--- config.mk ---
export PLATFORM = ihp-sg13g2
export DESIGN_NAME = fetch_unit
export DESIGN_NICKNAME = d
export VERILOG_FILES = /design/src/rtl/fetch_unit_pkg.sv /design/src/rtl/fetch_timer.sv /design/src/rtl/fetch_unit.sv
export SDC_FILE = /design/constraint.sdc
export NUM_CORES = 1
export LEC_CHECK = 0
export CAP_MARGIN = 40
export CORE_MARGIN = 20
export CORE_UTILIZATION = 35
export CTS_BUF_LIST = sg13g2_buf_16
export DETAILED_ROUTE_END_ITERATION = 10
export DONT_BUFFER_PORTS = 1
export PLACE_DENSITY = 0.55
export SETUP_SLACK_MARGIN = 0.05
export SYNTH_ARGS = -nofsm -noshare
export SYNTH_HDL_FRONTEND = slang
export SYNTH_HIERARCHICAL = 1
export SYNTH_SLANG_ARGS = --single-unit
--- constraint.sdc ---
create_clock -name clk -period 2.3 [get_ports clk]
set_input_delay 0.115 -clock clk [delete_from_list [all_inputs] [get_ports clk]]
set_output_delay 0.115 -clock clk [all_outputs]
set_load 0.02 [all_outputs]
--- src/rtl/fetch_unit_pkg.sv ---
// Shared definitions for the instruction fetch unit: datapath width,
// the canonical NOP word, the fetch state encoding and small helpers.
package fetch_unit_pkg;

    localparam int XLEN = 32;

    // addi x0, x0, 0 -- presented to the core whenever nothing executes
    localparam logic [XLEN-1:0] NOP = 32'h0000_0013;

    typedef enum logic [1:0] {
        FETCH = 2'd0,
        EXEC  = 2'd1,
        HALT  = 2'd2,
        FAULT = 2'd3
    } state_e;

    // Instruction addresses must be word aligned.
    function automatic logic is_misaligned(input logic [XLEN-1:0] addr);
        return (addr[1:0] != 2'b00);
    endfunction

endpackage

--- src/rtl/fetch_timer.sv ---
// Fetch timeout counter: counts wait cycles of one outstanding fetch and
// reports when the last permitted wait cycle has been reached.
module fetch_timer #(
    parameter int TIMEOUT = 16
) (
    input  logic clk,
    input  logic rst,
    input  logic clear,
    input  logic enable,
    output logic expired
);

    localparam int W = (TIMEOUT > 1) ? $clog2(TIMEOUT) : 1;
    localparam logic [W-1:0] LAST = W'(TIMEOUT - 1);

    logic [W-1:0] count_r;

    // Wait-cycle counter; saturates at LAST so it can never wrap back to 0.
    always_ff @(posedge clk or negedge rst) begin
        if (!rst) begin
            count_r <= '0;
        end else if (clear) begin
            count_r <= '0;
        end else if (enable && (count_r != LAST)) begin
            count_r <= count_r + W'(1);
        end else begin
            count_r <= count_r;
        end
    end

    assign expired = (count_r == LAST);

endmodule

--- src/rtl/fetch_unit.sv ---
// Instruction fetch unit: fetches one word per instruction from instruction
// memory, presents it to the execute core for exactly one cycle, and
// handles halting, fetch timeouts and misaligned-target faults.
module fetch_unit
    import fetch_unit_pkg::*;
#(
    parameter logic [31:0] RESET_PC = 32'h0000_0000,
    parameter int          TIMEOUT  = 16
) (
    input  logic        clk,
    input  logic        rst,
    output logic        imem_req,
    output logic [31:0] imem_addr,
    input  logic        imem_ack,
    input  logic [31:0] imem_rdata,
    output logic [31:0] instruction,
    output logic [31:0] pc,
    input  logic [31:0] next_pc,
    output logic        instr_valid,
    input  logic        halt,
    output logic        fault,
    output logic [31:0] fault_addr,
    output logic [31:0] instret
);

    state_e            state_r;
    state_e            state_s;
    logic [XLEN-1:0]   pc_r;
    logic [XLEN-1:0]   ir_r;
    logic [XLEN-1:0]   instret_r;
    logic [XLEN-1:0]   fault_addr_r;
    logic              expired_s;
    logic              timer_clear_s;
    logic              timer_en_s;

    fetch_timer #(
        .TIMEOUT (TIMEOUT)
    ) u_timer (
        .clk     (clk),
        .rst     (rst),
        .clear   (timer_clear_s),
        .enable  (timer_en_s),
        .expired (expired_s)
    );

    // Next-state selection and timer control for the fetch sequencer.
    always_comb begin
        state_s       = state_r;
        timer_clear_s = 1'b0;
        timer_en_s    = 1'b0;
        case (state_r)
            FETCH: begin
                if (imem_ack) begin
                    state_s       = EXEC;
                    timer_clear_s = 1'b1;
                end else if (expired_s) begin
                    state_s = FAULT;
                end else begin
                    timer_en_s = 1'b1;
                end
            end
            EXEC: begin
                timer_clear_s = 1'b1;
                if (is_misaligned(next_pc)) begin
                    state_s = FAULT;
                end else if (halt) begin
                    state_s = HALT;
                end else begin
                    state_s = FETCH;
                end
            end
            HALT: begin
                timer_clear_s = 1'b1;
                if (!halt) begin
                    state_s = FETCH;
                end else begin
                    state_s = HALT;
                end
            end
            FAULT: begin
                state_s = FAULT;
            end
            default: begin
                state_s = FAULT;
            end
        endcase
    end

    // State register; an unknown encoding can only be left through reset.
    always_ff @(posedge clk or negedge rst) begin
        if (!rst) begin
            state_r <= FETCH;
        end else begin
            state_r <= state_s;
        end
    end

    // Architectural registers: pc, instruction register, retire count, fault address.
    always_ff @(posedge clk or negedge rst) begin
        if (!rst) begin
            pc_r         <= RESET_PC;
            ir_r         <= NOP;
            instret_r    <= 32'd0;
            fault_addr_r <= 32'd0;
        end else begin
            case (state_r)
                FETCH: begin
                    if (imem_ack) begin
                        ir_r <= imem_rdata;
                    end else if (expired_s) begin
                        fault_addr_r <= pc_r;
                    end else begin
                        ir_r <= ir_r;
                    end
                end
                EXEC: begin
                    pc_r      <= next_pc;
                    instret_r <= instret_r + 32'd1;
                    if (is_misaligned(next_pc)) begin
                        fault_addr_r <= next_pc;
                    end else begin
                        fault_addr_r <= fault_addr_r;
                    end
                end
                default: begin
                    pc_r <= pc_r;
                end
            endcase
        end
    end

    // The request is gated by reset so it drops the instant reset asserts.
    assign imem_req    = (state_r == FETCH) && rst;
    assign imem_addr   = pc_r;
    assign instr_valid = (state_r == EXEC);
    assign instruction = (state_r == EXEC) ? ir_r : NOP;
    assign pc          = pc_r;
    assign fault       = (state_r == FAULT);
    assign fault_addr  = fault_addr_r;
    assign instret     = instret_r;

endmodule
==> results of run 1 <==
-- sequential cells by signal, indices dropped and copies added (netlist names) --
name	flops
fault_addr	32
imem_addr	32
ir_r	32
state_r	2
instret	32
u_timer/count_r	4
-- worst paths after layout --
check	slack, ns	from	endpoint	depth (start not counted)
setup / recovery	0.64	state_r[0]$_DFFE_PN0P_	instruction[0]	5
hold / removal	-0.04	rst	ir_r[27]$_DFFE_PN0P_	0
setup reg to reg	0.67	state_r[1]$_DFFE_PN0P_	fault_addr[5]$_DFFE_PN0P_	6
hold reg to reg	0.30	ir_r[0]$_DFFE_PN1P_	ir_r[0]$_DFFE_PN1P_	2
max in group asynchronous	1.62	rst	ir_r[23]$_DFFE_PN0P_	1
min in group clk	0.07	imem_ack	u_timer/count_r[0]$_DFFE_PN0P_	3
-- layout by cell type, fill, tap and decap left out --
cell type,Yosys,layout
nor2_1,7,7
o21ai_1,5,5
a21oi_2,1,1
nor4_1,1,1
nor2b_1,2,2
nor4_2,1,1
nand2b_2,1,1
xor2_1,7,7
nand3b_1,1,1
and4_1,4,4
nand3_1,10,10
or2_1,2,2
buf_16,0,49
and3_1,1,1
nor3_2,1,1
dfrbpq_1,134,134
nand4_1,10,10
mux2_1,93,93
a21oi_1,3,3
a22oi_1,1,1
and3_2,1,1
nor3_1,9,9
and2_1,34,34
xnor2_1,25,25
nand2_1,20,20
dlygate4sd3_1,0,67
buf_2,1,1
buf_1,46,24
inv_1,8,14
-- per-layer routing --
layer   up-vias  global-route usage  share of wire
Metal1     1756                   -              -
Metal2     1746               0.147           0.49
Metal3       34               0.111           0.50
Metal4        2                   0         0.0074
Metal5        -                   0        0.00014
-- kinds of logic after synthesis --
| logic type | after synthesis |
|---|---|
| AOI/OAI and AO/OA | 10 |
| buffers and inverters | 56 |
| muxes | 93 |
| and+or+nand+nor | 105 |
| xor gates and xnor gates | 32 |
| DFF | 134 |
-- cell type report --
class                           count  area, sq um
Clock buffer                       49         2220
Timing Repair Buffer               92         1280
Fill cell                        1461        15000
Clock inverter                      6         32.7
Inverter                            8         43.5
Multi-Input combinational cell    240         3230
Sequential cell                   134         6560
-- power groups by stage --
stage / Combinational [mW] / Sequential, mW / Clock, mW
2_1_floorplan: 1.17 / 5.01 / 0
3_3_place_gp: 1.04 / 5.43 / 0
3_5_place_dp: 1.07 / 5.41 / 0
4_1_cts: 1.15 / 5.42 / 4.16
5_1_grt: 1.25 / 5.50 / 4.30
6_report: 1.16 / 5.40 / 4.12
==> results.sh, run 1 <==
export IMPL_status="complete, but fails checks"
export IMPL_violations="hold timing, fanout limit"
export IMPL_antenna_found_initial=0
export IMPL_diodes=0
export IMPL_die_area_sq_um=44400
export IMPL_synth_comb_area_leader="multiplexers"
export IMPL_yosysUniqueCellTypes=28
export IMPL_fin_skew_ns=0.0242
export IMPL_arrival_ns=1.54
export IMPL_comb_power_share=0.108
export IMPL_die_y_um=211
export IMPL_core_sq_um=28300
export IMPL_synth_xor_area_frac=0.0456
export IMPL_synth_top_area_cell="dfrbpq_1"
export IMPL_cpPeakStageDelay_ns=0.26
export IMPL_wl_metal4_um=158
export IMPL_ir_worst_vdd_mv=18.0
export IMPL_dr_wl_metal3_um=10600
export IMPL_nets=593
export IMPL_syn_inst=430
export IMPL_path_cells="nand2b_2, inv_1, buf_1, buf_1, nand2_1"
export IMPL_ys_flop_type="dfrbpq_1"
export IMPL_synth_compound_area_share=0.00960
export IMPL_layoutNonFillerInstCount=529
export IMPL_seqPwrFrac=0.506
export IMPL_ant_nets=0
export IMPL_dp_slack_ns=0.720
export IMPL_gp_congestion=0.591
export IMPL_crit_family="buffers and inverters"
export IMPL_synthTopCellsByArea="dfrbpq_1 (64%), mux2_1 (17%), xnor2_1 (3.6%)"
export IMPL_p_sw_mw=2.51
export IMPL_critical_path_class="flip-flop to output pin"
export IMPL_hold_buffers=66
export IMPL_synthMuxAreaShare=0.165
export IMPL_hold_viol_final=19
export IMPL_fin_util=0.472
export IMPL_routedWlPerCell_um=40.2
export IMPL_cts_sinks=134
export IMPL_cts_root_buffer="buf_16"
export IMPL_ios=231
export IMPL_yosysMostFrequentCell="dfrbpq_1"
export IMPL_grt_usage=0.0635
export IMPL_finalSetupTns_ns=0
export IMPL_num_rows=44
export IMPL_tightest_slew_ns=0.448
export IMPL_cp_slowest_cell="dfrbpq_1"
export IMPL_grt_overflow_total=0
export IMPL_cp_end_kind="output pin"
export IMPL_drt_metal2_wl_um=10500
export IMPL_start_util=0.360
export IMPL_synth_top_area_share=0.644
export IMPL_setup_violations_final=0
export IMPL_syn_avg_cell_area_sq_um=23.7
export IMPL_switching_share=0.236
export IMPL_vias_per_cell=6.69
export IMPL_slew_headroom=0.821
export IMPL_worstSkewPairLatency_ns=0.30
export IMPL_critPathLaunchType="flip-flop"
export IMPL_post_route_period_util=0.722
export IMPL_yosys_area_share_simple=0.0963
export IMPL_postCtsSetupRepairBufs=0
export IMPL_h_tree_depth=5
export IMPL_dp_cells=405
export IMPL_synth_warnings=4
export IMPL_drt_iter0_drc=112
export IMPL_clock_power_share=0.386
export IMPL_vias=3538
export IMPL_critical_path_max_fanout=8
export IMPL_syn_area_sq_um=10200
export IMPL_grt_max_degree=124
export IMPL_post_cts_resized=0
export IMPL_p_per_area_nw_per_um2=798
export IMPL_final_area_sq_um=13400
export IMPL_power_leakage_nw=1080
export IMPL_dpl_cell_area_sq_um=10000
export IMPL_worst_ep_required_time_ns=2.18
export IMPL_hpwlAfterDp_um=14200
export IMPL_drive_above_1_share=0.104
export IMPL_cts_tree="done"
export IMPL_cts_buffer_depth=3
export IMPL_fin_ws_ns=0.640
export IMPL_first_pass_iters=4
export IMPL_ys_seq_area_frac=0.644
export IMPL_tap_cells=0
export IMPL_cap_violations=0
export IMPL_area_growth_pct=31.1
export IMPL_die_w_um=211
export IMPL_synth_nets=498
export IMPL_drc=0
export IMPL_grt_first_pass_wirelength_um=31000
export IMPL_drv_fanout=2
export IMPL_grt_pass1_vias=3849
export IMPL_ys_ff_latch=134
export IMPL_hold_path_class="input port to asynchronous set/reset pin"
export IMPL_fmax_mhz=602
export IMPL_path_buf_inv=3
export IMPL_p_total_mw=10.7
export IMPL_synth_commonest_cells="dfrbpq_1 (134), mux2_1 (93), buf_1 (46), and2_1 (34), xnor2_1 (25)"
export IMPL_holdWs_ns=-0.0392
export IMPL_io_buffers=0
export IMPL_rsz0062_at_grt="no"
export IMPL_wl_um=21300
export IMPL_cts_buffers=49
export IMPL_slew_violations=0
export IMPL_path_common_cell="buf_1"
export IMPL_cts_reportedPaths_clkPinSlew_ns=0.02
export IMPL_p_int_mw=8.16
export IMPL_min_period_ns=1.66
Power figures use the tool's default switching activity.
==> inputs of run 2 (changes only) <==
ABC_AREA = 1   (was not set)
clock period = 1.71 ns   (was 2.3 ns; I/O delays follow)
==> run 2 against run 1 <==
- the run still ends with hold timing, fanout limit unresolved
- sequential power rose by 34%
- clock power rose by 34%
- via count rose by 4.2%
- register-to-register slack got worse by 0.54 ns
- clock skew barely moved
- critical path depth rose by 7
- sequential share of layout area fell by 1.4 points
- clock-buffer cell count did not move
- non-clock buffer count rose by 31
- sequential cell count did not move
- wire length rose by 4.6%
- synthesized cell count rose by 6.7%
==> results.sh, run 2 <==
export IMPL_rsz0062_at_grt="no"
export IMPL_dp_cells=453
export IMPL_tap_cells=0
export IMPL_area_growth_pct=34.2
export IMPL_synth_top_area_cell="dfrbpq_1"
export IMPL_ys_flop_type="dfrbpq_1"
export IMPL_synthMuxAreaShare=0.162
export IMPL_synthTopCellsByArea="dfrbpq_1 (64%), mux2_1 (16%), buf_1 (3.2%)"
export IMPL_final_cell_mix="dfrbpq_1 (128), mux2_1 (92), dlygate4sd3_1 (69)"
export IMPL_syn_avg_cell_area_sq_um=22.4
export IMPL_ant_nets=0
export IMPL_start_util=0.362
export IMPL_yosysMostFrequentCell="dfrbpq_1"
export IMPL_holdWs_ns=-0.0389
export IMPL_ir_worst_vdd_mv=7.35
export IMPL_arrival_ns=1.74
export IMPL_num_rows=44
export IMPL_final_common_cell="dfrbpq_1"
export IMPL_yosysUniqueCellTypes=23
export IMPL_synth_comb_area_leader="multiplexers"
export IMPL_violations="hold timing, fanout limit"
export IMPL_h_tree_depth=5
export IMPL_slew_headroom=0.822
export IMPL_final_area_sq_um=13800
export IMPL_critical_path_max_fanout=4
export IMPL_worst_ep_required_time_ns=1.86
export IMPL_critPathLaunchType="flip-flop"
export IMPL_cap_violations=0
export IMPL_vias=3688
export IMPL_post_route_period_util=0.926
export IMPL_p_per_area_nw_per_um2=1090
export IMPL_die_area_sq_um=44700
export IMPL_ios=231
export IMPL_hold_viol_final=76
export IMPL_min_period_ns=1.58
export IMPL_gp_congestion=0.568
export IMPL_vias_per_cell=6.23
export IMPL_dp_slack_ns=0.0707
export IMPL_hpwlAfterDp_um=15100
export IMPL_ys_seq_area_frac=0.639
export IMPL_first_pass_iters=4
export IMPL_grt_usage=0.0651
export IMPL_layoutNonFillerInstCount=592
export IMPL_synth_warnings=4
export IMPL_synth_xor_area_frac=0.0311
export IMPL_drc=0
export IMPL_grt_overflow_total=0
export IMPL_cts_tree="done"
export IMPL_io_buffers=0
export IMPL_ys_ff_latch=134
export IMPL_yosys_area_share_simple=0.103
export IMPL_power_leakage_nw=1060
export IMPL_die_y_um=211
export IMPL_syn_inst=459
export IMPL_dpl_cell_area_sq_um=10200
export IMPL_fin_skew_ns=0.0247
export IMPL_p_total_mw=15.1
export IMPL_cts_buffers=49
export IMPL_routedWlPerCell_um=37.6
export IMPL_wl_um=22300
export IMPL_worstSkewPairLatency_ns=0.30
export IMPL_status="complete, but fails checks"
export IMPL_n_fill_cell=1493
export IMPL_synth_compound_area_share=0.0161
export IMPL_fmax_mhz=632
export IMPL_grt_pass1_vias=3922
export IMPL_hold_path_class="input port to asynchronous set/reset pin"
export IMPL_die_w_um=211
export IMPL_cts_sinks=134
export IMPL_drt_iter0_drc=126
export IMPL_critical_path_class="flip-flop to flip-flop"
export IMPL_diodes=0
export IMPL_tightest_slew_ns=0.446
export IMPL_cts_root_buffer="buf_16"
export IMPL_synth_nets=527
export IMPL_grt_max_degree=102
export IMPL_slew_violations=0
export IMPL_synth_top_area_share=0.639
export IMPL_drive_above_1_share=0.157
export IMPL_seq_area_sq_um=6580
export IMPL_grt_first_pass_wirelength_um=32100
export IMPL_antenna_found_initial=0
export IMPL_nets=654
export IMPL_synth_commonest_cells="dfrbpq_1 (134), mux2_1 (92), buf_1 (46), nor2b_1 (34), nand2_1 (29)"
export IMPL_cts_buffer_depth=3
export IMPL_setup_violations_final=0
export IMPL_drv_fanout=2
export IMPL_syn_area_sq_um=10300
export IMPL_fin_ws_ns=0.127
export IMPL_cts_reportedPaths_clkPinSlew_ns=0.02
export IMPL_cp_end_kind="flip-flop"
export IMPL_multi_input_area_sq_um=3260
export IMPL_core_sq_um=28400
run 2: cell families (layout without fill, tap and decap cells):
family                    Yosys count  count (layout)
AOI/OAI and AO/OA                  18              18
xor gates and xnor gates           22              22
buffers and inverters              74             207
DFF                               134             134
muxes                              92              92
and+or+nand+nor                   119             119
run 2: area by class of cell:
type,instances,area share
clock buffer,49,0.161
clock inverter,8,0.00316
inverter,27,0.0108
multi-input combinational,251,0.237
sequential,134,0.477
timing repair buffer,123,0.112
run 2: path summary, 6_finish.rpt:
kind	endpoint	from	slack (ns)	cells after the start
max in group asynchronous	fault_addr[5]$_DFFE_PN0P_	rst	0.60	4
min in group clk	state_r[1]$_DFFE_PN0P_	imem_ack	0.13	3
min	u_timer/count_r[3]$_DFFE_PN0P_	rst	-0.04	0
min reg2reg	ir_r[1]$_DFFE_PN1P_	ir_r[1]$_DFFE_PN1P_	0.30	2
max	instret[25]$_DFFE_PN0P_	state_r[1]$_DFFE_PN0P_	0.13	12
max reg2reg	instret[25]$_DFFE_PN0P_	state_r[1]$_DFFE_PN0P_	0.13	12
run 2: power by group:
group / internal (mW) / switching (mW) / total (mW)
sequential: 5.98 / 1.26 / 7.25
clock: 4.16 / 1.38 / 5.54
combinational: 1.27 / 1.03 / 2.30
run 2: per-layer routing:
layer,global-route usage,part of all wire,wire length (um),vias up
Metal1,-,-,-,1869
Metal2,0.160,0.52,11600,1778
Metal3,0.104,0.46,10200,41
Metal4,0.00247,0.023,509,0
Metal5,0,0,0,-
run 2: critical path, cell delays in order (launching register included):
cell,delay (ns)
dfrbpq_1,0.18
inv_2,0.04
nand2_2,0.05
nor2_2,0.07
nand3_1,0.13
nor3_2,0.14
nand4_1,0.15
nor3_2,0.13
nand4_1,0.10
buf_2,0.11
nor3_2,0.15
buf_2,0.12
xor2_1,0.09
run 2: stage by stage:
step	setup TNS [ns]	utilization
after floorplan	-0.195	-
after global placement	0	0.360
after detailed placement	0	0.360
after CTS	-0.0712	0.479
after global routing	0	0.485
final	0	0.485
run 2: timing repair:
action                                 in CTS  in global routing
setup endpoints to repair                  11                 31
hold buffers                               66                  3
gates resized for setup                    11                 13
endpoints found under the hold margin     102                 15
pin swaps                                   0                 10
setup buffers                               0                  8
==> inputs of run 3 (changes only) <==
clock period = 1.92 ns   (was 1.71 ns; I/O delays follow)
==> run 3 against run 2 <==
- the flow still finishes with violations (hold timing, fanout limit)
- setup slack better by 0.043 ns
- sequential cell count unchanged
- register-to-register slack better by 0.04 ns
- critical path depth up 1
- clock power down 11%
- core utilization down 0.75 points
- clock skew down 0.015 ns
- sequential power down 11%
- die area unchanged
==> results.sh, run 3 (synthesis gave the netlist of run 2 again) <==
export IMPL_cts_root_buffer="buf_16"
export IMPL_area_growth_pct=32.1
export IMPL_first_pass_iters=4
export IMPL_seqPwrFrac=0.483
export IMPL_p_sw_mw=3.20
export IMPL_vias=3629
export IMPL_holdWs_ns=-0.0626
export IMPL_grt_usage=0.0641
export IMPL_hold_viol_final=68
export IMPL_status="complete, but fails checks"
export IMPL_die_w_um=211
export IMPL_ir_worst_vdd_mv=9.11
export IMPL_grt_max_degree=121
export IMPL_fin_skew_ns=0.00939
export IMPL_vias_per_cell=6.31
export IMPL_violations="hold timing, fanout limit"
export IMPL_io_buffers=0
export IMPL_core_sq_um=28400
export IMPL_drv_fanout=1
export IMPL_critical_path_class="flip-flop to flip-flop"
export IMPL_p_per_area_nw_per_um2=979
export IMPL_nets=639
export IMPL_cts_reportedPaths_clkPinSlew_ns=0.02
export IMPL_cpPeakStageDelay_ns=0.19
export IMPL_tightest_slew_ns=0.253
export IMPL_switching_share=0.240
export IMPL_antenna_found_initial=0
export IMPL_grt_first_pass_wirelength_um=31800
export IMPL_power_leakage_nw=1070
export IMPL_critical_path_max_fanout=5
export IMPL_cts_tree="done"
export IMPL_cts_buffers=49
export IMPL_die_y_um=211
export IMPL_hpwlAfterDp_um=14800
export IMPL_arrival_ns=1.92
export IMPL_drt_iter0_drc=100
export IMPL_clock_power_share=0.369
export IMPL_cp_end_kind="flip-flop"
export IMPL_p_int_mw=10.1
export IMPL_grt_pass1_vias=3937
export IMPL_routedWlPerCell_um=37.1
export IMPL_final_common_cell="dfrbpq_1"
export IMPL_min_period_ns=1.75
export IMPL_hold_path_class="input port to asynchronous set/reset pin"
export IMPL_setup_violations_final=0
export IMPL_fmax_mhz=571
export IMPL_comb_power_share=0.147
export IMPL_path_buf_inv=2
export IMPL_h_tree_depth=5
export IMPL_worst_ep_required_time_ns=2.09
export IMPL_num_rows=44
export IMPL_final_cell_mix="dfrbpq_1 (132), mux2_1 (92), dlygate4sd3_1 (66)"
export IMPL_worstSkewPairLatency_ns=0.29
export IMPL_die_area_sq_um=44700
export IMPL_drive_above_1_share=0.117
export IMPL_cap_violations=0
export IMPL_slew_violations=0
export IMPL_path_common_cell="nor3_2"
export IMPL_cts_sinks=134
export IMPL_wl_um=21400
export IMPL_ant_nets=0
export IMPL_drc=0
export IMPL_path_cells="inv_2, nand2_2, nor2_2, nand3_1, nor3_2, nand4_1, nor3_2, nand4_1, buf_4, nor3_2, nand3_1, nand2_1, nand2_1"
export IMPL_cp_slowest_cell="dfrbpq_2"
export IMPL_rsz0062_at_grt="yes"
export IMPL_critPathLaunchType="flip-flop"
export IMPL_post_route_period_util=0.912
export IMPL_start_util=0.362
export IMPL_crit_family="simple AND/OR/NAND/NOR gates"
export IMPL_n_fill_cell=1484
export IMPL_gp_congestion=0.562
export IMPL_grt_overflow_total=0
export IMPL_tap_cells=0
export IMPL_slew_headroom=0.899
export IMPL_finalSetupTns_ns=0
export IMPL_diodes=0
export IMPL_ios=231
export IMPL_cts_buffer_depth=3
run 3: final cells by class:
| cell class | count | area [sq um] | area share |
|---|---|---|---|
| multi-input combinational | 251 | 3220 | 0.237 |
| timing repair buffer | 108 | 1390 | 0.102 |
| inverter | 27 | 149 | 0.0110 |
| clock inverter | 6 | 32.7 | 0.00240 |
| sequential | 134 | 6570 | 0.484 |
| clock buffer | 49 | 2220 | 0.164 |
run 3: power groups by stage:
stage,Combinational [mW],Clock (mW),Sequential [mW]
after floorplan,1.81,0,6.06
after global placement,1.83,0,6.45
after detailed placement,1.86,0,6.45
after CTS,1.97,4.97,6.44
after global routing,2.16,5.11,6.56
final,1.96,4.91,6.43
run 3: worst paths after layout:
path                                        startpoint                         end  slack [ns]  depth (start not counted)
worst max-delay path            state_r[1]$_DFFE_PN0P_     instret[29]$_DFFE_PN0P_        0.17                         13
worst max register to register  state_r[1]$_DFFE_PN0P_     instret[29]$_DFFE_PN0P_        0.17                         13
max in group asynchronous                          rst  fault_addr[10]$_DFFE_PN0P_        1.01                          3
min in group clk                              imem_ack         ir_r[1]$_DFFE_PN1P_        0.07                          2
worst min register to register     ir_r[1]$_DFFE_PN1P_         ir_r[1]$_DFFE_PN1P_        0.29                          2
worst min-delay path                               rst   imem_addr[12]$_DFFE_PN0P_       -0.06                          0
run 3: timing repair:
item,4_1_cts,5_1_grt
hold endpoints to repair,82,0
hold buffers,66,0
setup endpoints to repair,0,16
gates resized for setup,0,5
setup buffers,0,8
run 3: routing by layer:
metal	part of all wire	routed length [um]	up-vias	global-route usage
Metal5	0	0	-	0
Metal4	0.0048	103	0	0.000396
Metal3	0.47	10000	27	0.105
Metal2	0.53	11200	1759	0.156
Metal1	-	-	1843	-
run 3: worst reg2reg max path: cells and delay by family, from the launching register on:
| kind | cells | stage delay (ns) |
|---|---|---|
| AND/OR/NAND/NOR | 11 | 1.30 |
| flip-flops | 1 | 0.19 |
| buffers and inverters | 2 | 0.15 |
run 3: per-stage QoR:
stage | power (mW) | utilization | cells | area (sq um) | setup slack [ns]
2_1_floorplan | 7.87 | - | 459 | 10300 | 0.0698
3_3_place_gp | 8.28 | 0.357 | 444 | 10200 | 0.144
3_5_place_dp | 8.31 | 0.357 | 444 | 10200 | 0.0579
4_1_cts | 13.4 | 0.475 | 565 | 13500 | 0.0568
5_1_grt | 13.8 | 0.478 | 575 | 13600 | 0.0269
6_report | 13.3 | 0.478 | 575 | 13600 | 0.169
